This design was run with a modified .lib file in place of the original IHP SG13G2 PDK's. Gate delays, capacitances and power were changed (see the excerpt below), so these are not the results of the original IHP SG13G2. The PDK's .lef, .gds and wire RC files are unchanged.

## src/rtl/game_pkg.sv

```systemverilog
// Shared types and widths for the game sequencing logic.
package game_pkg;

    localparam int unsigned CNT_W   = 8;
    localparam int unsigned LIVES_W = 2;
    localparam int unsigned LEVEL_W = 2;

    typedef enum logic [2:0] {
        S_INIT  = 3'd0,
        S_PAUSE = 3'd1,
        S_PLAY  = 3'd2,
        S_DEAD  = 3'd3,
        S_WIN   = 3'd4
    } state_t;

endpackage

```

## src/rtl/edge_detect.sv

```systemverilog
// One-bit rising-edge detector; RESET_VAL=1 suppresses an edge for a level held through reset.
module edge_detect #(
    parameter bit RESET_VAL = 1'b0
) (
    input  logic clk,
    input  logic rst_n,
    input  logic d,
    output logic rise
);

    logic d_q;

    always_ff @(posedge clk or negedge rst_n) begin
        if (!rst_n) begin
            d_q <= RESET_VAL;
        end else begin
            d_q <= d;
        end
    end

    assign rise = d & ~d_q;

endmodule

```

## src/rtl/game_state_ctrl.sv

```systemverilog
// Game phase sequencer: title, serve pause, play, game-over and victory, with lives/level tracking.
module game_state_ctrl
    import game_pkg::*;
#(
    parameter int unsigned LIVES        = 3,
    parameter int unsigned LEVELS       = 3,
    parameter int unsigned PAUSE_FRAMES = 60,
    parameter int unsigned HOLD_FRAMES  = 120
) (
    input  logic               clk,
    input  logic               rst_n,
    input  logic               frame_tick,
    input  logic               start_btn,
    input  logic               ball_lost,
    input  logic               bricks_clear,
    output logic               init,
    output logic               dead,
    output logic               win,
    output logic               play,
    output logic               serve,
    output logic               reset_field,
    output logic [LIVES_W-1:0] lives,
    output logic [LEVEL_W-1:0] level
);

    localparam logic [LIVES_W-1:0] LIVES_INIT = LIVES_W'(LIVES);
    localparam logic [LEVEL_W-1:0] LAST_LEVEL = LEVEL_W'(LEVELS - 1);
    localparam logic [CNT_W-1:0]   PAUSE_CNT  = CNT_W'(PAUSE_FRAMES);
    localparam logic [CNT_W-1:0]   HOLD_CNT   = CNT_W'(HOLD_FRAMES);
    localparam logic [CNT_W-1:0]   CNT_ONE    = CNT_W'(1);

    state_t             state_q, state_d;
    logic [CNT_W-1:0]   cnt_q, cnt_d;
    logic [LIVES_W-1:0] lives_q, lives_d;
    logic [LEVEL_W-1:0] level_q, level_d;
    logic               serve_q, serve_d;
    logic               reset_field_q, reset_field_d;
    logic               start_edge;

    edge_detect #(
        .RESET_VAL (1'b1)
    ) u_start_edge (
        .clk   (clk),
        .rst_n (rst_n),
        .d     (start_btn),
        .rise  (start_edge)
    );

    always_ff @(posedge clk or negedge rst_n) begin
        if (!rst_n) begin
            state_q       <= S_INIT;
            cnt_q         <= '0;
            lives_q       <= LIVES_INIT;
            level_q       <= '0;
            serve_q       <= 1'b0;
            reset_field_q <= 1'b0;
        end else begin
            state_q       <= state_d;
            cnt_q         <= cnt_d;
            lives_q       <= lives_d;
            level_q       <= level_d;
            serve_q       <= serve_d;
            reset_field_q <= reset_field_d;
        end
    end

    always_comb begin
        state_d       = state_q;
        cnt_d         = cnt_q;
        lives_d       = lives_q;
        level_d       = level_q;
        serve_d       = 1'b0;
        reset_field_d = 1'b0;

        unique case (state_q)
            S_INIT: begin
                if (start_edge) begin
                    lives_d       = LIVES_INIT;
                    level_d       = '0;
                    cnt_d         = PAUSE_CNT;
                    reset_field_d = 1'b1;
                    state_d       = S_PAUSE;
                end
            end
            S_PAUSE: begin
                if (frame_tick) begin
                    if (cnt_q != '0) begin
                        cnt_d = cnt_q - CNT_ONE;
                    end
                    // serve is registered so it lands on the first cycle of play
                    if (cnt_q == CNT_ONE) begin
                        state_d = S_PLAY;
                        serve_d = 1'b1;
                    end
                end
            end
            S_PLAY: begin
                if (bricks_clear) begin
                    if (level_q < LAST_LEVEL) begin
                        level_d       = level_q + LEVEL_W'(1);
                        reset_field_d = 1'b1;
                        cnt_d         = PAUSE_CNT;
                        state_d       = S_PAUSE;
                    end else begin
                        cnt_d   = HOLD_CNT;
                        state_d = S_WIN;
                    end
                end else if (ball_lost) begin
                    if (lives_q > LIVES_W'(1)) begin
                        lives_d = lives_q - LIVES_W'(1);
                        cnt_d   = PAUSE_CNT;
                        state_d = S_PAUSE;
                    end else begin
                        lives_d = '0;
                        cnt_d   = HOLD_CNT;
                        state_d = S_DEAD;
                    end
                end
            end
            S_DEAD, S_WIN: begin
                // a press during the hold window is dropped, not remembered
                if (cnt_q == '0 && start_edge) begin
                    reset_field_d = 1'b1;
                    state_d       = S_INIT;
                end else if (frame_tick && cnt_q != '0) begin
                    cnt_d = cnt_q - CNT_ONE;
                end
            end
            default: begin
                state_d = S_INIT;
            end
        endcase
    end

    assign init        = (state_q == S_INIT);
    assign dead        = (state_q == S_DEAD);
    assign win         = (state_q == S_WIN);
    assign play        = (state_q == S_PLAY);
    assign serve       = serve_q;
    assign reset_field = reset_field_q;
    assign lives       = lives_q;
    assign level       = level_q;

endmodule

```

## config.mk

```make
export PLATFORM = ihp-sg13g2
export DESIGN_NAME = game_state_ctrl
export DESIGN_NICKNAME = d
export VERILOG_FILES = /design/src/rtl/game_pkg.sv /design/src/rtl/edge_detect.sv /design/src/rtl/game_state_ctrl.sv
export SDC_FILE = /design/constraint.sdc
export NUM_CORES = 1
export LEC_CHECK = 0
export ABC_AREA = 1
export ABC_CLOCK_PERIOD_IN_PS = 1060
export BUFFER_PORTS_ARGS = -buffer_cell sg13g2_buf_2
export CAP_MARGIN = 10
export CORE_MARGIN = 30
export CORE_UTILIZATION = 30
export CTS_CLUSTER_SIZE = 7
export DETAILED_ROUTE_END_ITERATION = 10
export GPL_TIMING_DRIVEN = 1
export HOLD_SLACK_MARGIN = 0.15
export LIB_FILES = /design/modified/sg13g2_stdcell_typ_1p20V_25C.lib
export PLACE_DENSITY = 0.5
export SETUP_SLACK_MARGIN = 0.2
export SLEW_MARGIN = 20
export SYNTH_ARGS = -nofsm -noshare
export SYNTH_HDL_FRONTEND = slang
export SYNTH_SLANG_ARGS = --single-unit
```

## constraint.sdc

```tcl
create_clock -name clk -period 1.06 [get_ports clk]
set_clock_uncertainty 0.05 [all_clocks]
set_input_delay 0.106 -clock clk [delete_from_list [all_inputs] [get_ports clk]]
set_output_delay 0.106 -clock clk [all_outputs]
set_load 0.005 [all_outputs]
```

## ihp-sg13g2_excerpts/config.mk

```make
# From ihp-sg13g2/config.mk (excerpt)
# The design's config.mk overrides what is set with ?=.
export DONT_USE_CELLS += \
sg13g2_lgcp_1 \
sg13g2_sighold \
sg13g2_slgcp_1 \
sg13g2_dfrbp_2
export IO_PLACER_V ?= Metal2
export IO_PLACER_H ?= Metal3
export CORE_MARGIN ?= 17.5
export PLACE_DENSITY ?= 0.65
export MIN_ROUTING_LAYER    ?= Metal2
export MAX_ROUTING_LAYER    ?= Metal5
```

## ihp-sg13g2_excerpts/tech.lef

```lef
# From ihp-sg13g2/lef/sg13g2_tech.lef (excerpt)
LAYER Metal2
  TYPE ROUTING ;
  DIRECTION VERTICAL ;
  PITCH 0.48 ;
  WIDTH 0.20 ;
END Metal2
LAYER Metal3
  TYPE ROUTING ;
  DIRECTION HORIZONTAL ;
  PITCH 0.42 ;
  WIDTH 0.20 ;
END Metal3
LAYER Metal4
  TYPE ROUTING ;
  DIRECTION VERTICAL ;
  PITCH 0.48 ;
  WIDTH 0.20 ;
END Metal4
LAYER Metal5
  TYPE ROUTING ;
  DIRECTION HORIZONTAL ;
  PITCH 0.42 ;
  WIDTH 0.20 ;
END Metal5
# From ihp-sg13g2/lef/sg13g2_stdcell.lef (excerpt)
SITE CoreSite
  CLASS CORE ;
  SIZE 0.48 BY 3.78 ;
END CoreSite
```

## ihp-sg13g2_excerpts/setRC.tcl

```tcl
# From ihp-sg13g2/setRC.tcl (excerpt)
# Resistance in kohm and capacitance in pF, per um of wire. Final timing uses extracted values instead.
set_layer_rc -layer Metal2 -resistance 2.53519E-03 -capacitance 1.69121E-04
set_layer_rc -layer Metal3 -resistance 1.54329E-03 -capacitance 1.82832E-04
set_layer_rc -layer Metal4 -resistance 6.31424E-04 -capacitance 1.66454E-04
set_layer_rc -layer Metal5 -resistance 6.84051E-04 -capacitance 8.57431E-05
set_wire_rc -signal -resistance 2.07259E-03 -capacitance 1.73072E-04
set_wire_rc -clock -resistance 2.48603E-03 -capacitance 1.44812E-04
```

## ihp-sg13g2_excerpts/modified/cells.lib

```liberty
/* modified .lib (not the original values) */
/* Excerpt of the modified library that the flow read. Cells: for some kinds of gate, the type with
   the most total area after synthesis (run 1). Some cells of the worst setup path after synthesis
   (run 1) are included. Some of that path's arcs have their delay table, with only the index points
   near the path's slews and loads. Further tables are examples, with their first few index points
   only. Other cells, attributes and tables are omitted. */
/* /design/modified/sg13g2_stdcell_typ_1p20V_25C.lib (modified) */
library (sg13g2_stdcell_typ_1p20V_25C) {
  delay_model : table_lookup;
  capacitive_load_unit (1,pf);
  leakage_power_unit : "1pW";
  time_unit : "1ns";
  voltage_unit : "1V";
  input_threshold_pct_fall : 50;
  input_threshold_pct_rise : 50;
  nom_voltage : 1.2;
  output_threshold_pct_fall : 50;
  output_threshold_pct_rise : 50;
  slew_lower_threshold_pct_fall : 20;
  slew_lower_threshold_pct_rise : 20;
  slew_upper_threshold_pct_fall : 80;
  slew_upper_threshold_pct_rise : 80;
  power_lut_template (POWER_7x7ds1) {
    variable_1 : input_transition_time;
    variable_2 : total_output_net_capacitance;
  }
  lu_table_template (TIMING_DELAY_7x7ds1) {
    variable_1 : input_net_transition;
    variable_2 : total_output_net_capacitance;
  }
  power_lut_template (passive_POWER_7x1ds1) {
    variable_1 : input_transition_time;
  }
  cell (sg13g2_a21oi_1) {
    area : 9.072;
    cell_leakage_power : 64.1071;
    pin (Y) {
      direction : "output";
      function : "!((A1*A2)+B1)";
      timing () {
        related_pin : "A1";
        timing_sense : negative_unate;
        timing_type : combinational;
        cell_rise (TIMING_DELAY_7x7ds1) {
          index_1 ("0.0186, 0.0966, 0.174");
          index_2 ("0.001, 0.0234, 0.039");
          values ( \
            "0.0445647, 0.169768, 0.255299", \
            "0.0690154, 0.200604, 0.286538", \
            "0.0823998, 0.226529, 0.313557" \
          );
        }
      }
    }
    pin (A1) {
      direction : "input";
      capacitance : 0.00265225;
      rise_capacitance : 0.00262761;
      fall_capacitance : 0.00267689;
    }
    pin (A2) {
      direction : "input";
      capacitance : 0.00268355;
      rise_capacitance : 0.00272432;
      fall_capacitance : 0.00264278;
    }
    pin (B1) {
      direction : "input";
      capacitance : 0.0025329;
      rise_capacitance : 0.00259494;
      fall_capacitance : 0.00247086;
    }
  }
  cell (sg13g2_buf_4) {
    area : 14.5152;
    pin (X) {
      direction : "output";
      function : "A";
      timing () {
        related_pin : "A";
        timing_sense : positive_unate;
        timing_type : combinational;
        cell_rise (TIMING_DELAY_7x7ds1) {
          index_1 ("0.0186, 0.0966");
          index_2 ("0.001, 0.0936, 0.156");
          values ( \
            "0.0538557, 0.111319, 0.144775", \
            "0.0855471, 0.143909, 0.177192" \
          );
        }
      }
    }
    pin (A) {
      direction : "input";
      capacitance : 0.00340598;
      rise_capacitance : 0.00355046;
      fall_capacitance : 0.0032615;
    }
  }
  cell (sg13g2_buf_8) {
    area : 23.5872;
    cell_leakage_power : 505.664;
    pin (X) {
      direction : "output";
      function : "A";
    }
    pin (A) {
      direction : "input";
      capacitance : 0.00788052;
      rise_capacitance : 0.00801214;
      fall_capacitance : 0.0077489;
    }
  }
  cell (sg13g2_dfrbpq_1) {
    area : 48.9888;
    cell_leakage_power : 209.312;
    pin (Q) {
      direction : "output";
      function : "IQ";
      timing () {
        related_pin : "CLK";
        timing_sense : non_unate;
        timing_type : rising_edge;
        cell_fall (TIMING_DELAY_7x7ds1) {
          index_1 ("0.0186, 0.0966");
          index_2 ("0.001, 0.0234");
          values ( \
            "0.192856, 0.261398", \
            "0.239868, 0.308566" \
          );
        }
      }
    }
    pin (CLK) {
      direction : "input";
      capacitance : 0.00307434;
      rise_capacitance : 0.00329598;
      fall_capacitance : 0.00281577;
      internal_power () {
        rise_power (passive_POWER_7x1ds1) {
          index_1 ("0.0186, 0.0966, 0.174");
          values ( \
            "0.0113782, 0.0109803, 0.0110075" \
          );
        }
      }
    }
    pin (D) {
      direction : "input";
      capacitance : 0.00157578;
      rise_capacitance : 0.00156458;
      fall_capacitance : 0.00158699;
    }
    pin (RESET_B) {
      direction : "input";
      capacitance : 0.00564619;
      rise_capacitance : 0.00565721;
      fall_capacitance : 0.005637;
    }
    ff (IQ,IQN) {
      clear : "RESET_B'";
      clocked_on : "CLK";
      next_state : "D";
    }
  }
  cell (sg13g2_inv_1) {
    area : 5.4432;
    cell_leakage_power : 42.2121;
    pin (Y) {
      direction : "output";
      function : "!(A)";
      timing () {
        related_pin : "A";
        timing_sense : negative_unate;
        timing_type : combinational;
        cell_rise (TIMING_DELAY_7x7ds1) {
          index_1 ("0.0186, 0.0966, 0.174");
          index_2 ("0.001, 0.0234, 0.039");
          values ( \
            "0.0146009, 0.0602768, 0.0909773", \
            "0.0282817, 0.0904391, 0.122363", \
            "0.0351161, 0.114331, 0.149978" \
          );
        }
      }
    }
    pin (A) {
      direction : "input";
      capacitance : 0.00298215;
      rise_capacitance : 0.00303597;
      fall_capacitance : 0.00292834;
    }
  }
  cell (sg13g2_nand2_1) {
    area : 7.2576;
    cell_leakage_power : 48.7474;
    pin (Y) {
      direction : "output";
      function : "!(A*B)";
      timing () {
        related_pin : "A";
        timing_sense : negative_unate;
        timing_type : combinational;
        cell_fall (TIMING_DELAY_7x7ds1) {
          index_1 ("0.0186, 0.0966");
          index_2 ("0.001, 0.0234");
          values ( \
            "0.0325612, 0.134073", \
            "0.0571657, 0.178847" \
          );
        }
      }
      internal_power () {
        related_pin : "B";
        rise_power (POWER_7x7ds1) {
          index_1 ("0.0186, 0.0966, 0.174");
          index_2 ("0.001, 0.0234, 0.039");
          values ( \
            "0.00168797, 0.00181564, 0.00179428", \
            "0.00155596, 0.00169785, 0.00170234", \
            "0.00165664, 0.00164448, 0.00167659" \
          );
        }
      }
    }
    pin (A) {
      direction : "input";
      capacitance : 0.00288593;
      rise_capacitance : 0.00292764;
      fall_capacitance : 0.00284422;
    }
    pin (B) {
      direction : "input";
      capacitance : 0.00297812;
      rise_capacitance : 0.00309603;
      fall_capacitance : 0.0028602;
    }
  }
  cell (sg13g2_nand3_1) {
    area : 9.072;
    pin (Y) {
      direction : "output";
      function : "!(A*B*C)";
      timing () {
        related_pin : "A";
        timing_sense : negative_unate;
        timing_type : combinational;
        cell_fall (TIMING_DELAY_7x7ds1) {
          index_1 ("0.0186, 0.0966, 0.174, 0.3294");
          index_2 ("0.001, 0.0234");
          values ( \
            "0.047444, 0.194662", \
            "0.0749742, 0.234447", \
            "0.0924839, 0.272515", \
            "0.116798, 0.336104" \
          );
        }
      }
    }
    pin (A) {
      direction : "input";
      capacitance : 0.00287977;
      rise_capacitance : 0.00291574;
      fall_capacitance : 0.0028438;
    }
    pin (B) {
      direction : "input";
      capacitance : 0.00300949;
      rise_capacitance : 0.00311491;
      fall_capacitance : 0.00290407;
    }
    pin (C) {
      direction : "input";
      capacitance : 0.00297917;
      rise_capacitance : 0.00310025;
      fall_capacitance : 0.00285809;
    }
  }
  cell (sg13g2_nor2_1) {
    area : 7.2576;
    cell_leakage_power : 67.168;
    pin (Y) {
      direction : "output";
      function : "!(A+B)";
      timing () {
        related_pin : "A";
        timing_sense : negative_unate;
        timing_type : combinational;
        cell_fall (TIMING_DELAY_7x7ds1) {
          index_1 ("0.0966, 0.174");
          index_2 ("0.001, 0.0234, 0.039");
          values ( \
            "0.0529798, 0.126944, 0.165237", \
            "0.0685083, 0.163404, 0.208113" \
          );
        }
      }
    }
    pin (A) {
      direction : "input";
      capacitance : 0.00307109;
      rise_capacitance : 0.0030423;
      fall_capacitance : 0.00309987;
    }
    pin (B) {
      direction : "input";
      capacitance : 0.00294825;
      rise_capacitance : 0.0030227;
      fall_capacitance : 0.00287379;
    }
  }
  cell (sg13g2_nor2_2) {
    area : 10.8864;
    pin (Y) {
      direction : "output";
      function : "!(A+B)";
      timing () {
        related_pin : "A";
        timing_sense : negative_unate;
        timing_type : combinational;
        cell_rise (TIMING_DELAY_7x7ds1) {
          index_1 ("0.0186, 0.0966, 0.174, 0.3294");
          index_2 ("0.001, 0.0234, 0.039");
          values ( \
            "0.0405764, 0.109389, 0.156107", \
            "0.0646099, 0.141005, 0.188543", \
            "0.0768281, 0.165552, 0.215862", \
            "0.0913005, 0.204437, 0.262303" \
          );
        }
      }
    }
    pin (A) {
      direction : "input";
      capacitance : 0.00586135;
      rise_capacitance : 0.00581518;
      fall_capacitance : 0.00590753;
    }
    pin (B) {
      direction : "input";
      capacitance : 0.00566036;
      rise_capacitance : 0.00580863;
      fall_capacitance : 0.00551209;
    }
  }
  cell (sg13g2_o21ai_1) {
    area : 9.072;
    cell_leakage_power : 86.1152;
    pin (Y) {
      direction : "output";
      function : "!((A1+A2)*B1)";
      timing () {
        related_pin : "A1";
        timing_sense : negative_unate;
        timing_type : combinational;
        cell_rise (TIMING_DELAY_7x7ds1) {
          index_1 ("0.0186, 0.0966");
          index_2 ("0.001, 0.0234, 0.039");
          values ( \
            "0.0574837, 0.192319, 0.284646", \
            "0.0819995, 0.220188, 0.312758" \
          );
        }
      }
      internal_power () {
        related_pin : "B1";
        rise_power (POWER_7x7ds1) {
          index_1 ("0.0186, 0.0966, 0.174");
          index_2 ("0.001, 0.0234");
          values ( \
            "0.00127734, 0.0016647", \
            "0.00116167, 0.00148667", \
            "0.0012735, 0.00137757" \
          );
        }
      }
    }
    pin (A1) {
      direction : "input";
      capacitance : 0.00310183;
      rise_capacitance : 0.00318705;
      fall_capacitance : 0.00301661;
    }
    pin (A2) {
      direction : "input";
      capacitance : 0.00307335;
      rise_capacitance : 0.00324534;
      fall_capacitance : 0.00290137;
    }
    pin (B1) {
      direction : "input";
      capacitance : 0.00295286;
      rise_capacitance : 0.00303565;
      fall_capacitance : 0.00287007;
    }
  }
  cell (sg13g2_xnor2_1) {
    area : 14.5152;
    cell_leakage_power : 130.494;
    pin (Y) {
      direction : "output";
      function : "!(A^B)";
      timing () {
        related_pin : "A";
        timing_sense : non_unate;
        timing_type : combinational;
        cell_rise (TIMING_DELAY_7x7ds1) {
          index_1 ("0.0186, 0.0966");
          index_2 ("0.001, 0.0234");
          values ( \
            "0.0484125, 0.165909", \
            "0.0729246, 0.194539" \
          );
        }
      }
    }
    pin (A) {
      direction : "input";
      capacitance : 0.00562179;
      rise_capacitance : 0.00565498;
      fall_capacitance : 0.0055886;
    }
    pin (B) {
      direction : "input";
      capacitance : 0.00508831;
      rise_capacitance : 0.00510961;
      fall_capacitance : 0.00506701;
    }
  }
}
```

(results with the modified .lib)
Word-level counts from Yosys, hierarchy flattened
Cells that the tools add are included.

Bits in registers: 18. Input bits: 6. Output and inout port bits: 10. Logic and storage cells: 79.

$add $sub $neg: 3. $lt $le $gt $ge: 2. Eq/ne operators: 17. Muxes and demuxes: 36. Bitwise gates (word level): 2. Reduce and logical (&&, ||, !) cells: 12.

Operators with widths (count): 8-bit two-way mux (7); 8-bit one-hot mux with 4 select lines (1); 3-bit two-way mux (7); 2-bit inequality test, second input constant (9); 2-bit two-way mux (8); 7-bit two-way mux (2); 3-bit one-hot mux with 4 select lines (1); 8-bit by 1-bit equality test with 1-bit output, second input constant (1); 8-bit logical NOT (1); 2-bit one-hot mux with 2 select lines (2); 4-bit AND reduction (2); 8-bit nonzero test (1); 8-bit by 1-bit subtractor with 8-bit output, second input constant (1); 1-bit two-way mux (7); 7-bit AND reduction (1); 3-bit by 2-bit equality test with 1-bit output, second input constant (2); 5-bit AND reduction (1); 2-bit by 1-bit inequality test with 1-bit output, second input constant (2); 4-bit nonzero test (1); 3-bit by 1-bit equality test with 1-bit output, second input constant (1); 3-bit equality test, second input constant (1); 3-bit logical NOT (1); 3-bit inequality test, second input constant (1); 1-bit one-hot mux with 3 select lines (1); other kinds (9) (10).

Longest topological paths before layout
Gate-level depths: netlist (run 1).

Depth in word-level cells: 5. Mapped depth: 10. Gate-level depth less buffers: 9.

Hierarchy
From an unflattened synthesis (run 1), not the netlist that was laid out.

Cell total of the unflattened synthesis: 164. Area, all modules: 2092.0 um^2.

By module, submodules not included: game_state_ctrl (times used 1, cells an instance 160, area an instance 2021.2 um^2, seq. area each 832.8 um^2); edge_detect (times used 1, cells an instance 4, area an instance 70.8 um^2, seq. area each 49.0 um^2).

Worst setup path before layout (run 1)
OpenSTA, ideal clock, no wires.

Path type: register -> register. Start point: reg state_q[0]. End point: reg cnt_q[2]. Setup time: 0.151 ns. Data arrival time: 0.858 ns. Data required time: 0.859 ns. Setup slack: 0.001 ns. Cell stages (with the launch flop): 9. Buffers on the path: 1. Clock period less this slack: 1.059 ns. Cells stage by stage: dfrbpq_1 nor2_2 nand3_1 nor2_1 nor2_1 nand3_1 buf_4 nand2_1 nand2_1.

Word-level cells in the longest chain between the ends: 4. Elaborated cells on any way between the ends: 15. Classes of those cells: 10 x eq/ne; 1 x mux; 4 x reduce/logical.

Ends and longest elaborated chain: start: declaration (line game_state_ctrl.sv:32) `state_t state_q, state_d;`; start signal: assignment (line game_state_ctrl.sv:58) `state_q <= state_d;`; 3-bit by 2-bit equality test with 1-bit output / 3-bit equality test (equally long branches) (line game_state_ctrl.sv:75) `unique case (state_q)`; 2-bit OR reduction (line game_state_ctrl.sv:75); 2-bit inequality test (no source line) / 4-bit nonzero test (equally long branches); 7-bit AND reduction (no source line); end signal: assignment (line game_state_ctrl.sv:59) `cnt_q <= cnt_d;`; end: declaration (line game_state_ctrl.sv:33) `logic [CNT_W-1:0] cnt_q, cnt_d;`.

Several ways; a longest one is shown, not always the timed one. A chain may end at the register's enable or synchronous reset.

Worst setup path in the final report (run 1)
Start point: reg state_q[2]. End point: reg cnt_q[2].

Same word-level chain as after synthesis.

The excerpt's cells in the synthesized netlist (run 1)
Cells by type: dfrbpq_1 (count 18, area 881.8 um^2); nand2_1 (count 31, area 225.0 um^2); nand3_1 (count 20, area 181.4 um^2); o21ai_1 (count 16, area 145.2 um^2); inv_1 (count 26, area 141.5 um^2); nor2_1 (count 16, area 116.1 um^2); a21oi_1 (count 12, area 108.9 um^2); nor2_2 (count 6, area 65.3 um^2); buf_8 (count 1, area 23.6 um^2); buf_4 (count 1, area 14.5 um^2); xnor2_1 (count 1, area 14.5 um^2); types not in the excerpt (10) (count 17, area 186.8 um^2); total (count 165, area 2104.7 um^2).

Worst setup path after synthesis (run 1), arc by arc
OpenSTA, ideal clock, no wires.

Path type: register -> register. Launch clock arrival: 0.0000 ns.

Arcs: dfrbpq_1 (arc CLK -> Q, edge in and out rise -> fall, input transition 0.0000 ns, load 0.0229 pF, arc delay 0.2487 ns); nor2_2 (arc A -> Y, edge in and out fall -> rise, input transition 0.0967 ns, load 0.0175 pF, arc delay 0.1208 ns); nand3_1 (arc A -> Y, edge in and out rise -> fall, input transition 0.1002 ns, load 0.0029 pF, arc delay 0.0892 ns); nor2_1 (arc B -> Y, edge in and out fall -> rise, input transition 0.0678 ns, load 0.0118 pF, arc delay 0.1212 ns); nor2_1 (arc A -> Y, edge in and out rise -> fall, input transition 0.1240 ns, load 0.0057 pF, arc delay 0.0755 ns); nand3_1 (arc A -> Y, edge in and out fall -> rise, input transition 0.0496 ns, load 0.0036 pF, arc delay 0.0466 ns); buf_4 (arc A -> X, edge in and out rise -> rise, input transition 0.0429 ns, load 0.0236 pF, arc delay 0.0778 ns); nand2_1 (arc A -> Y, edge in and out rise -> fall, input transition 0.0315 ns, load 0.0028 pF, arc delay 0.0453 ns); nand2_1 (arc A -> Y, edge in and out fall -> rise, input transition 0.0414 ns, load 0.0016 pF, arc delay 0.0331 ns).

Data arrival time: 0.8583 ns. Data required time: 0.8589 ns. Setup slack: 0.0006 ns.

(results with the modified .lib)
==> results of run 1 <==
[logic make-up (layout without fill, tap and decap cells)]
group	after synthesis	in the layout	share of synthesized area
XOR/XNOR	2	2	0.0138
flip-flops	18	18	0.419
buffers and inverters	29	125	0.0888
AO/OA/AOI/OAI	30	30	0.133
AND/OR/NAND/NOR	86	86	0.346
[power groups by stage]
stage	logic (W)	clock network [W]	registers (W)
2_1_floorplan	0.000906	0	0.00146
3_3_place_gp	0.00143	0	0.00145
3_5_place_dp	0.00145	0	0.00145
4_1_cts	0.00177	0.000347	0.00144
5_1_grt	0.00225	0.000376	0.00147
6_report	0.00204	0.000330	0.00145
[area by class of cell]
class	count	area, um2	area share
clock inverter	2	10.9	0.00342
inverter	27	161	0.0507
sequential	18	893	0.280
multi-input combinational	118	1180	0.371
clock buffer	5	72.6	0.0228
timing repair buffer	91	867	0.272
[metrics by stage]
step                      TNS (ns)  std cells  setup slack [ns]  cell area [um2]  power [W]
after CTS                        0        249           0.00763             2980    0.00356
after floorplan                  0        165            0.0427             2150    0.00237
after global routing         -1.67        261            -0.132             3190    0.00410
after detailed placement    -0.572        215           -0.0739             2540    0.00291
after global placement      -0.608        215           -0.0750             2540    0.00288
final                       -0.407        261           -0.0501             3190    0.00382
[layout by cell type (no fill, tap or decap)]
master	Yosys	layout
nand2_1	31	17
dfrbpq_2	0	6
nor2b_2	0	1
nor2_1	16	5
nand3_1	20	20
buf_1	0	51
a22oi_1	1	1
buf_8	1	7
o21ai_1	16	16
inv_1	26	23
dlygate4sd3_1	0	3
inv_2	1	5
nand2_2	3	17
nor3_2	2	3
nor3_1	2	1
a21oi_1	12	6
nor2b_1	3	2
inv_4	0	1
nand2b_1	2	2
nor2_2	6	17
xnor2_1	1	1
xor2_1	1	1
buf_4	1	7
buf_2	0	28
a21oi_2	1	7
nor4_2	0	1
dfrbpq_1	18	12
[what timing repair did]
action                                  4_1_cts  5_1_grt
cloned                                        0        0
pin swaps                                    25       28
hold endpoints to repair                      6        0
hold buffers                                  3        0
gates resized for setup                      25       26
endpoints found under the setup margin       20       21
setup buffers                                24       12
[critical path: stages (launching register included)]
cell and delay (ns):
dfrbpq_2 0.27, nor2_2 0.07, buf_1 0.05, nand3_1 0.04, nand2_2 0.06, buf_2 0.07, nor3_2 0.13, buf_8 0.09
nand3_1 0.08, nand2_1 0.05
[per-layer routing]
metal | track usage | vias to the layer above
Metal5 | 0 | -
Metal4 | 0 | 0
Metal3 | 0.0536 | 35
Metal2 | 0.0870 | 600
Metal1 | - | 735
[flip-flops by register name, summed over array words and instances (netlist names)]
name / count
lives: 2
state_q: 3
u_start_edge.d_q: 1
serve: 1
reset_field: 1
cnt_q: 8
level: 2
[final timing paths]
| path | start | endpoint | slack (ns) | cells past startpoint |
|---|---|---|---|---|
| max in group asynchronous | rst_n | serve | 0.35 | 3 |
| min in group asynchronous | rst_n | level[0] | 0.41 | 2 |
| worst max-delay path | state_q[2] | cnt_q[2] | -0.05 | 9 |
| worst min-delay path | ball_lost | lives[1] | 0.20 | 5 |
| worst min register to register | level[0] | level[0] | 0.32 | 2 |
| worst max register to register | state_q[2] | cnt_q[2] | -0.05 | 9 |
==> metrics.cfg, run 1 <==
[power_and_ir_drop]
p_leak_nw = 138
ir_worst_vdd_uv = 10300
clkPwrFrac = 0.086
intPower_w = 0.00240
pwr-share-comb = 0.534
pwr-share-seq = 0.380
power_density_nw_per_um2 = 1200
p_sw_w = 0.00141
power_switching_share = 0.370

[timing]
hold_viol = 0
finalCritPeriodShare = 1.05
whs_ns = 0.202
rsz0062_at_grt = yes
drv_fanout = 0
fin_ws_ns = -0.0501
setup_violations = 13
drv_slew = 0
finalCriticalPeriod_ns = 1.11
timing.fmax_mhz = 901
max_slew_margin = 0.945
worst_pin_slew_ns = 0.138

[detailed_routing]
dr_wl_metal3_um = 2100
via_per_inst = 5.25
wirelength_um = 5120
drc_errors = 0
top_layer = Metal4
wl_metal2_um = 2770
first_pass_iters = 4
first_iter_violations = 69
wl_metal4_um = 245
vias = 1370
ant_nets = 0
wl_per_cell_um = 19.6

[cts]
clkLatencyLatePin_ns = 0.14
clock_sinks = 18
clockRootBuffer = buf_4
clock_path_buffers = 2
htreeDepth = 2
clkTransAtPathRegs_ns = 0.03
cts_tree = built
cts-buffers-inserted = 5

[global_routing]
grt_usage = 0.0342
grt_pass1_vias = 1360
grt_max_degree = 9
antenna_found_initial = 0
grt_overflow = 0
grt_pass1_wl_um = 7840

[worst_setup_path]
cp-end-kind = flip-flop
crit_type = flip-flop to flip-flop
crit_required_ns = 1.00
critPathArrivalTime_ns = 1.05
crit_fanout = 8
cp-start-kind = flip-flop

[logic_synthesis]
synthDistinctLibCells = 21
synth.most_common_cell = nand2_1
synth_warnings = 1
synth-seq-cells = 18
synth_nets = 171
synthCells = 165
synth_top_area_share = 0.419
synthTopCellsByArea = dfrbpq_1 42%, nand2_1 11%, nand3_1 8.6%
yosysTopAreaCell = dfrbpq_1
syn-cell-area_um2 = 2100
synth.avg_cell_area_um2 = 12.8
synthFlopType = dfrbpq_1
yosysSeqAreaShare = 0.419
synth_common_cells = 31 x nand2_1, 26 x inv_1, 20 x nand3_1

[finish]
syn_to_final_growth_pct = 51.4
postLayoutCoreUtil = 0.459
diodes = 0
drive_gt1_frac = 0.383
nets = 267
fill_cells = 444

[outcome]
status = finished with violations
violations = negative setup slack

[hold_path]
min_path_type = input pin to flip-flop

[flow_run]
maxCapViolations = 0

[die]
coreArea_um2 = 6950
rows = 22
dieArea_um2 = 20700
fp.dieW_um = 144
tap_cells = 0
ioPinCount = 16
start_util = 0.303
die_y_um = 144

[place]
hpwl_um = 3510
place.gp.congestion = 0.497
port_buffers = 15

Power figures use the tool's default switching activity.
==> inputs of run 2 (changes only) <==
Settings changed: SKIP_LAST_GASP from default to 1.
(results with the modified .lib)
==> run 2 against run 1 <==
  * The run still ends with negative setup slack unresolved
  * Sequential share of layout area is essentially flat
  * Highest routed layer unchanged
  * Global-route usage did not move
  * Worst hold slack better by 0.0015 ns
  * Non-clock buffer count did not move
  * Combinational power hardly changed
==> metrics.cfg, run 2 (synthesized netlist as in run 1, its figures left out) <==
[timing]
finalCritPeriodShare = 1.05  ; about the same
drv_fanout = 0  ; unchanged
whs_ns = 0.204  ; was 0.202 ns
drv_slew = 0  ; unchanged
hold_viol = 0  ; unchanged
worst_pin_slew_ns = 0.139  ; was 0.138 ns
max_slew_margin = 0.944  ; was 0.945
fin_ws_ns = -0.0513  ; was -0.0501 ns
setup_violations = 13  ; unchanged
rsz0062_at_grt = yes  ; unchanged
timing.fmax_mhz = 900  ; was 901 MHz
finalCriticalPeriod_ns = 1.11  ; about the same

[worst_setup_path]
critPathArrivalTime_ns = 1.05  ; about the same
critPathCapture = cnt_q[5]  ; was cnt_q[2]
cp_slowest_stage_delay_ns = 0.26  ; was 0.27 ns
cp_cell_sequence = nor2_2 -> buf_1 -> nand3_1 -> nor2_2 -> nor2_2 -> nand3_1 -> buf_8 -> nand2_1 -> nand2_1  ; was nor2_2 -> buf_1 -> nand3_1 -> nand2_2 -> buf_2 -> nor3_2 -> buf_8 -> nand3_1 -> nand2_1
crit_fanout = 8  ; unchanged
cp-end-kind = flip-flop  ; unchanged
r2r_start = state_q[2]  ; unchanged
crit_slowest_cell = dfrbpq_2  ; unchanged
worst-path-buf-inv = 2  ; was 3
startpoint = state_q[2]  ; unchanged
crit_type = flip-flop to flip-flop  ; unchanged
crit_family = simple AND/OR/NAND/NOR gates  ; unchanged
crit_top_cell = nor2_2  ; was nand3_1
rr_worst_depth = 9  ; unchanged
critical_path_depth = 9  ; unchanged
r2r_slack_ns = -0.05  ; about the same
reg2reg_to = cnt_q[5]  ; was cnt_q[2]
cp-start-kind = flip-flop  ; unchanged
crit_required_ns = 1.00  ; about the same

[global_routing]
grt_pass1_vias = 1360  ; unchanged
grt_overflow = 0  ; unchanged
grt_pass1_wl_um = 7840  ; unchanged
grt_usage = 0.0342  ; unchanged
antenna_found_initial = 0  ; unchanged
grt_max_degree = 9  ; unchanged

[die]
start_util = 0.303  ; unchanged
fp.dieW_um = 144  ; unchanged
die_y_um = 144  ; unchanged
rows = 22  ; unchanged
dieArea_um2 = 20700  ; unchanged
coreArea_um2 = 6950  ; unchanged
tap_cells = 0  ; unchanged
ioPinCount = 16  ; unchanged

[finish]
largest-register = cnt_q  ; unchanged
largest_reg_flops = 8  ; unchanged
postLayoutCellArea_um2 = 3180  ; was 3190 um2
drive_gt1_frac = 0.379  ; was 0.383
syn_to_final_growth_pct = 51.2  ; was 51.4%
nets = 267  ; unchanged
fill_cells = 445  ; was 444
final_common_cell = buf_1  ; unchanged
final_cell_mix = 51 x buf_1, 28 x buf_2, 23 x inv_1  ; unchanged
diodes = 0  ; unchanged
postLayoutCoreUtil = 0.458  ; was 0.459
final_cells = 261  ; unchanged
biggestRegsByFlops = cnt_q: 8 flops, state_q: 3 flops  ; unchanged

[cts]
htreeDepth = 2  ; unchanged
clkLatencyLatePin_ns = 0.14  ; about the same
clock_sinks = 18  ; unchanged
clockRootBuffer = buf_4  ; unchanged
cts_tree = built  ; unchanged
clock_path_buffers = 2  ; unchanged
cts-buffers-inserted = 5  ; unchanged
clkTransAtPathRegs_ns = 0.03  ; about the same

[power_and_ir_drop]
p_leak_nw = 138  ; about the same
ir_worst_vdd_uv = 10400  ; was 10300 uV
power_density_nw_per_um2 = 1200  ; about the same

[detailed_routing]
ant_nets = 0  ; unchanged
wirelength_um = 5100  ; was 5120 um
first_pass_iters = 4  ; unchanged
vias = 1347  ; was 1370
first_iter_violations = 81  ; was 69
via_per_inst = 5.16  ; was 5.25
wl_per_cell_um = 19.5  ; was 19.6 um
drc_errors = 0  ; unchanged

[hold_path]
min_path_type = input pin to flip-flop  ; unchanged
holdPathStages = 5  ; unchanged

[place]
port_buffers = 15  ; unchanged
place.gp.congestion = 0.497  ; unchanged
hpwl_um = 3510  ; unchanged
dpl_cell_area_um2 = 2540  ; unchanged
dp.cells = 215  ; unchanged

[outcome]
violations = negative setup slack  ; unchanged
status = finished with violations  ; unchanged

[flow_run]
maxCapViolations = 0  ; unchanged

==> run 2: cell count changes in the layout (fill, tap and decap cells not counted) <==
| cell | delta |
|---|---|
| nand2_1 | +1 |
| nand2_2 | -1 |
==> run 2: layer usage <==
metal,up-vias,routed length [um],GRT usage
Metal3,35,2070,0.0536
Metal1,735,-,-
Metal2,577,2800,0.0870
Metal5,-,0,0
Metal4,0,227,0
==> run 2: area by class of cell <==
type / instances / area (um2) / share of cell area
Clock inverter: 2 / 10.9 / 0.00342
Timing Repair Buffer: 91 / 867 / 0.273
Clock buffer: 5 / 72.6 / 0.0228
Inverter: 27 / 161 / 0.0507
Multi-Input combinational cell: 118 / 1180 / 0.370
Sequential cell: 18 / 893 / 0.281
==> run 2: repair_timing <==
| item | 4_1_cts | 5_1_grt |
|---|---|---|
| endpoints found under the hold margin | 6 | 0 |
| cloned | 0 | 0 |
| hold buffers | 3 | 0 |
| resized for setup | 25 | 25 |
| setup endpoints to repair | 20 | 21 |
| setup buffers | 24 | 12 |
| pin swaps | 25 | 28 |
==> run 2: tightest hold or removal path, cell delays in order <==
cell and delay (ns):
buf_2 0.05, a21oi_2 0.06, nor3_2 0.04, nand2_1 0.04, a22oi_1 0.05
==> run 2: metrics by stage <==
stage                     TNS [ns]  power, W  setup slack (ns)
after floorplan                  0   0.00237            0.0427
after detailed placement    -0.572   0.00291           -0.0739
final                       -0.405   0.00381           -0.0513
after global placement      -0.608   0.00288           -0.0750
after global routing         -1.68   0.00409            -0.132
after CTS                        0   0.00356           0.00763
==> run 2: worst min-delay path by stage <==
stage	startpoint	end	slack, ns
finish	ball_lost	lives[1]	0.20
global route	ball_lost	lives[1]	0.21
CTS	ball_lost	lives[1]	0.19
detailed placement	start_btn	u_start_edge.d_q	0.17
global placement	start_btn	u_start_edge.d_q	0.16
floorplan	start_btn	u_start_edge.d_q	0.11
==> run 2: power breakdown <==
group	internal, W	switching [W]	total (W)
Combinational	0.000895	0.00113	0.00203
Clock	0.000161	0.000168	0.000328
Sequential	0.00135	0.000100	0.00145
==> inputs of run 3 (changes only) <==
Settings changed: CORE_UTILIZATION 30 to 52, PLACE_DENSITY 0.5 to 0.78, SYNTH_HIERARCHICAL from default to 1.
(results with the modified .lib)
==> run 3 against run 2 <==
  * The run still ends with negative setup slack unresolved
  * Final cell count fell by 7.3%
  * Sequential share of layout area rose by 3.0 points
  * Critical path depth did not move
  * Worst hold slack barely moved
  * Sequential power barely moved
  * Critical endpoint is now state_q[0]
==> metrics.cfg, run 3 <==
[finish]
final_common_cell = buf_1  ; unchanged
largest-register = cnt_q  ; unchanged
syn_to_final_growth_pct = 36.9  ; was 51.2%
drive_gt1_frac = 0.335  ; was 0.379
diodes = 0  ; unchanged
register_area_um2 = 891  ; was 893 um2
nets = 247  ; was 267
fill_cells = 170  ; was 445
biggestRegsByFlops = cnt_q: 8 flops, state_q: 3 flops  ; unchanged
largest_reg_flops = 8  ; unchanged
multiInputGateArea_um2 = 1090  ; was 1180 um2
final_cell_mix = 45 x buf_1, 29 x nand2_1, 27 x buf_2  ; was 51 x buf_1, 28 x buf_2, 23 x inv_1

[timing]
setup_violations = 14  ; was 13
hold_viol = 0  ; unchanged
finalCritPeriodShare = 1.05  ; about the same
worst_pin_slew_ns = 0.181  ; was 0.139 ns
max_slew_margin = 0.928  ; was 0.944
rsz0062_at_grt = yes  ; unchanged
drv_slew = 0  ; unchanged
drv_fanout = 0  ; unchanged
timing.fmax_mhz = 895  ; was 900 MHz
fin_ws_ns = -0.0577  ; was -0.0513 ns
finalCriticalPeriod_ns = 1.12  ; was 1.11 ns

[global_routing]
grt_overflow = 0  ; unchanged
grt_pass1_vias = 1239  ; was 1360
grt_max_degree = 9  ; unchanged
antenna_found_initial = 0  ; unchanged
grt_usage = 0.0416  ; was 0.0342
grt_pass1_wl_um = 7350  ; was 7840 um

[logic_synthesis]
yosysTopAreaCell = dfrbpq_1  ; unchanged
synth_top_area_share = 0.422  ; was 0.419
yosysSeqAreaShare = 0.422  ; was 0.419
synthFlopType = dfrbpq_1  ; unchanged
synth.most_common_cell = nand2_1  ; unchanged
synth_warnings = 4  ; was 1
synthCells = 164  ; was 165
synth-seq-cells = 18  ; unchanged
synthDistinctLibCells = 21  ; unchanged
synth_nets = 170  ; was 171
synth.avg_cell_area_um2 = 12.8  ; about the same
syn-cell-area_um2 = 2090  ; was 2100 um2
synth_common_cells = 38 x nand2_1, 31 x inv_1, 18 x dfrbpq_1  ; was 31 x nand2_1, 26 x inv_1, 20 x nand3_1
synthTopCellsByArea = dfrbpq_1 42%, nand2_1 13%, inv_1 8.1%  ; was dfrbpq_1 42%, nand2_1 11%, nand3_1 8.6%

[die]
coreArea_um2 = 3800  ; was 6950 um2
rows = 16  ; was 22
die_y_um = 123  ; was 144 um
start_util = 0.550  ; was 0.303
ioPinCount = 16  ; unchanged
tap_cells = 0  ; unchanged
dieArea_um2 = 15200  ; was 20700 um2
fp.dieW_um = 123  ; was 144 um

[detailed_routing]
wirelength_um = 4740  ; was 5100 um
wl_per_cell_um = 19.6  ; was 19.5 um
drc_errors = 0  ; unchanged
ant_nets = 0  ; unchanged
first_iter_violations = 106  ; was 81
first_pass_iters = 4  ; unchanged
vias = 1337  ; was 1347
via_per_inst = 5.52  ; was 5.16

[worst_setup_path]
crit_type = flip-flop to flip-flop  ; unchanged
cp-end-kind = flip-flop  ; unchanged
crit_fanout = 3  ; was 8
crit_required_ns = 1.01  ; was 1.00 ns
cp-start-kind = flip-flop  ; unchanged
critPathArrivalTime_ns = 1.07  ; was 1.05 ns

[place]
dpl_worst_slack_ns = -0.0686  ; was -0.0739 ns
port_buffers = 15  ; unchanged
place.gp.congestion = 0.499  ; was 0.497
hpwl_um = 3370  ; was 3510 um

[cts]
cts_tree = built  ; unchanged
htreeDepth = 2  ; unchanged
clock_sinks = 18  ; unchanged
clockRootBuffer = buf_2  ; was buf_4
clock_path_buffers = 2  ; unchanged
clkTransAtPathRegs_ns = 0.05  ; was 0.03 ns
clkLatencyLatePin_ns = 0.15  ; was 0.14 ns
cts-buffers-inserted = 5  ; unchanged

[power_and_ir_drop]
power_density_nw_per_um2 = 1240  ; was 1200 nW/um2
finalPower_w = 0.00356  ; was 0.00381 W
ir_worst_vdd_uv = 18700  ; was 10400 uV
p_leak_nw = 46.0  ; was 138 nW

[hold_path]
min_path_type = input pin to flip-flop  ; unchanged

[flow_run]
maxCapViolations = 0  ; unchanged

[outcome]
status = finished with violations  ; unchanged
violations = negative setup slack  ; unchanged

==> run 3: cell type report <==
class | instances | share of cell area
sequential | 18 | 0.311
timing repair buffer | 71 | 0.212
inverter | 32 | 0.0678
multi-input combinational | 113 | 0.381
clock buffer | 8 | 0.0285
==> run 3: worst max-delay path, stage by stage (launching register included) <==
cell and delay (ns):
dfrbpq_2 0.24, nor2_2 0.07, nand2_2 0.08, buf_1 0.07, nor2_2 0.06, nand3_1 0.12
nand2_1 0.07, buf_1 0.06, nand3_1 0.10, nand2_1 0.06
==> run 3: repair_timing <==
| item | in CTS | in global routing |
|---|---|---|
| endpoints found under the hold margin | 6 | 0 |
| hold buffers | 3 | 0 |
| gates resized for setup | 23 | 12 |
| setup endpoints to repair | 21 | 21 |
| pin swaps | 23 | 18 |
| setup buffers | 5 | 9 |
==> run 3: final timing paths <==
| path | start | endpoint | slack (ns) | cells after the start |
|---|---|---|---|---|
| min in group asynchronous | rst_n | cnt_q[0] | 0.40 | 2 |
| min | ball_lost | lives[0] | 0.20 | 4 |
| min reg2reg | level[0] | level[0] | 0.32 | 2 |
| max | cnt_q[0] | state_q[0] | -0.06 | 9 |
| max in group asynchronous | rst_n | cnt_q[3] | 0.31 | 3 |
| max reg2reg | cnt_q[0] | state_q[0] | -0.06 | 9 |
==> run 3: power breakdown <==
group / internal (W) / switching, W / total [W]
sequential: 0.00136 / 0.000116 / 0.00147
clock: 0.000153 / 0.000165 / 0.000318
combinational: 0.000697 / 0.00107 / 0.00177
total: 0.00221 / 0.00135 / 0.00356
==> run 3: layer usage <==
| metal | up-vias | routed length, um | GRT usage |
|---|---|---|---|
| Metal1 | 679 | - | - |
| Metal2 | 591 | 2490 | 0.111 |
| Metal3 | 67 | 1890 | 0.0600 |
| Metal4 | 0 | 365 | 0.00148 |
| Metal5 | - | 0 | 0 |
==> run 3: stage by stage <==
step                      hold slack [ns]  instances   util  cell area (um2)  setup TNS, ns
after floorplan                     0.110        164      -             2120              0
after detailed placement            0.166        217  0.655             2490         -0.494
after global routing                0.220        242  0.753             2860          -1.34
after global placement              0.165        217  0.655             2490        -0.0246
final                               0.204        242  0.753             2860         -0.329
after CTS                           0.185        233  0.723             2750        -0.0296
==> run 3: kinds of logic (layout without fill, tap and decap cells) <==
kind of cell / Yosys count / in the layout / share of synthesized area
xor gates and xnor gates: 1 / 1 / 0.00694
DFF: 18 / 18 / 0.422
and+or+nand+nor: 83 / 83 / 0.332
AOI/OAI and AO/OA: 29 / 29 / 0.132
buffers and inverters: 33 / 111 / 0.108
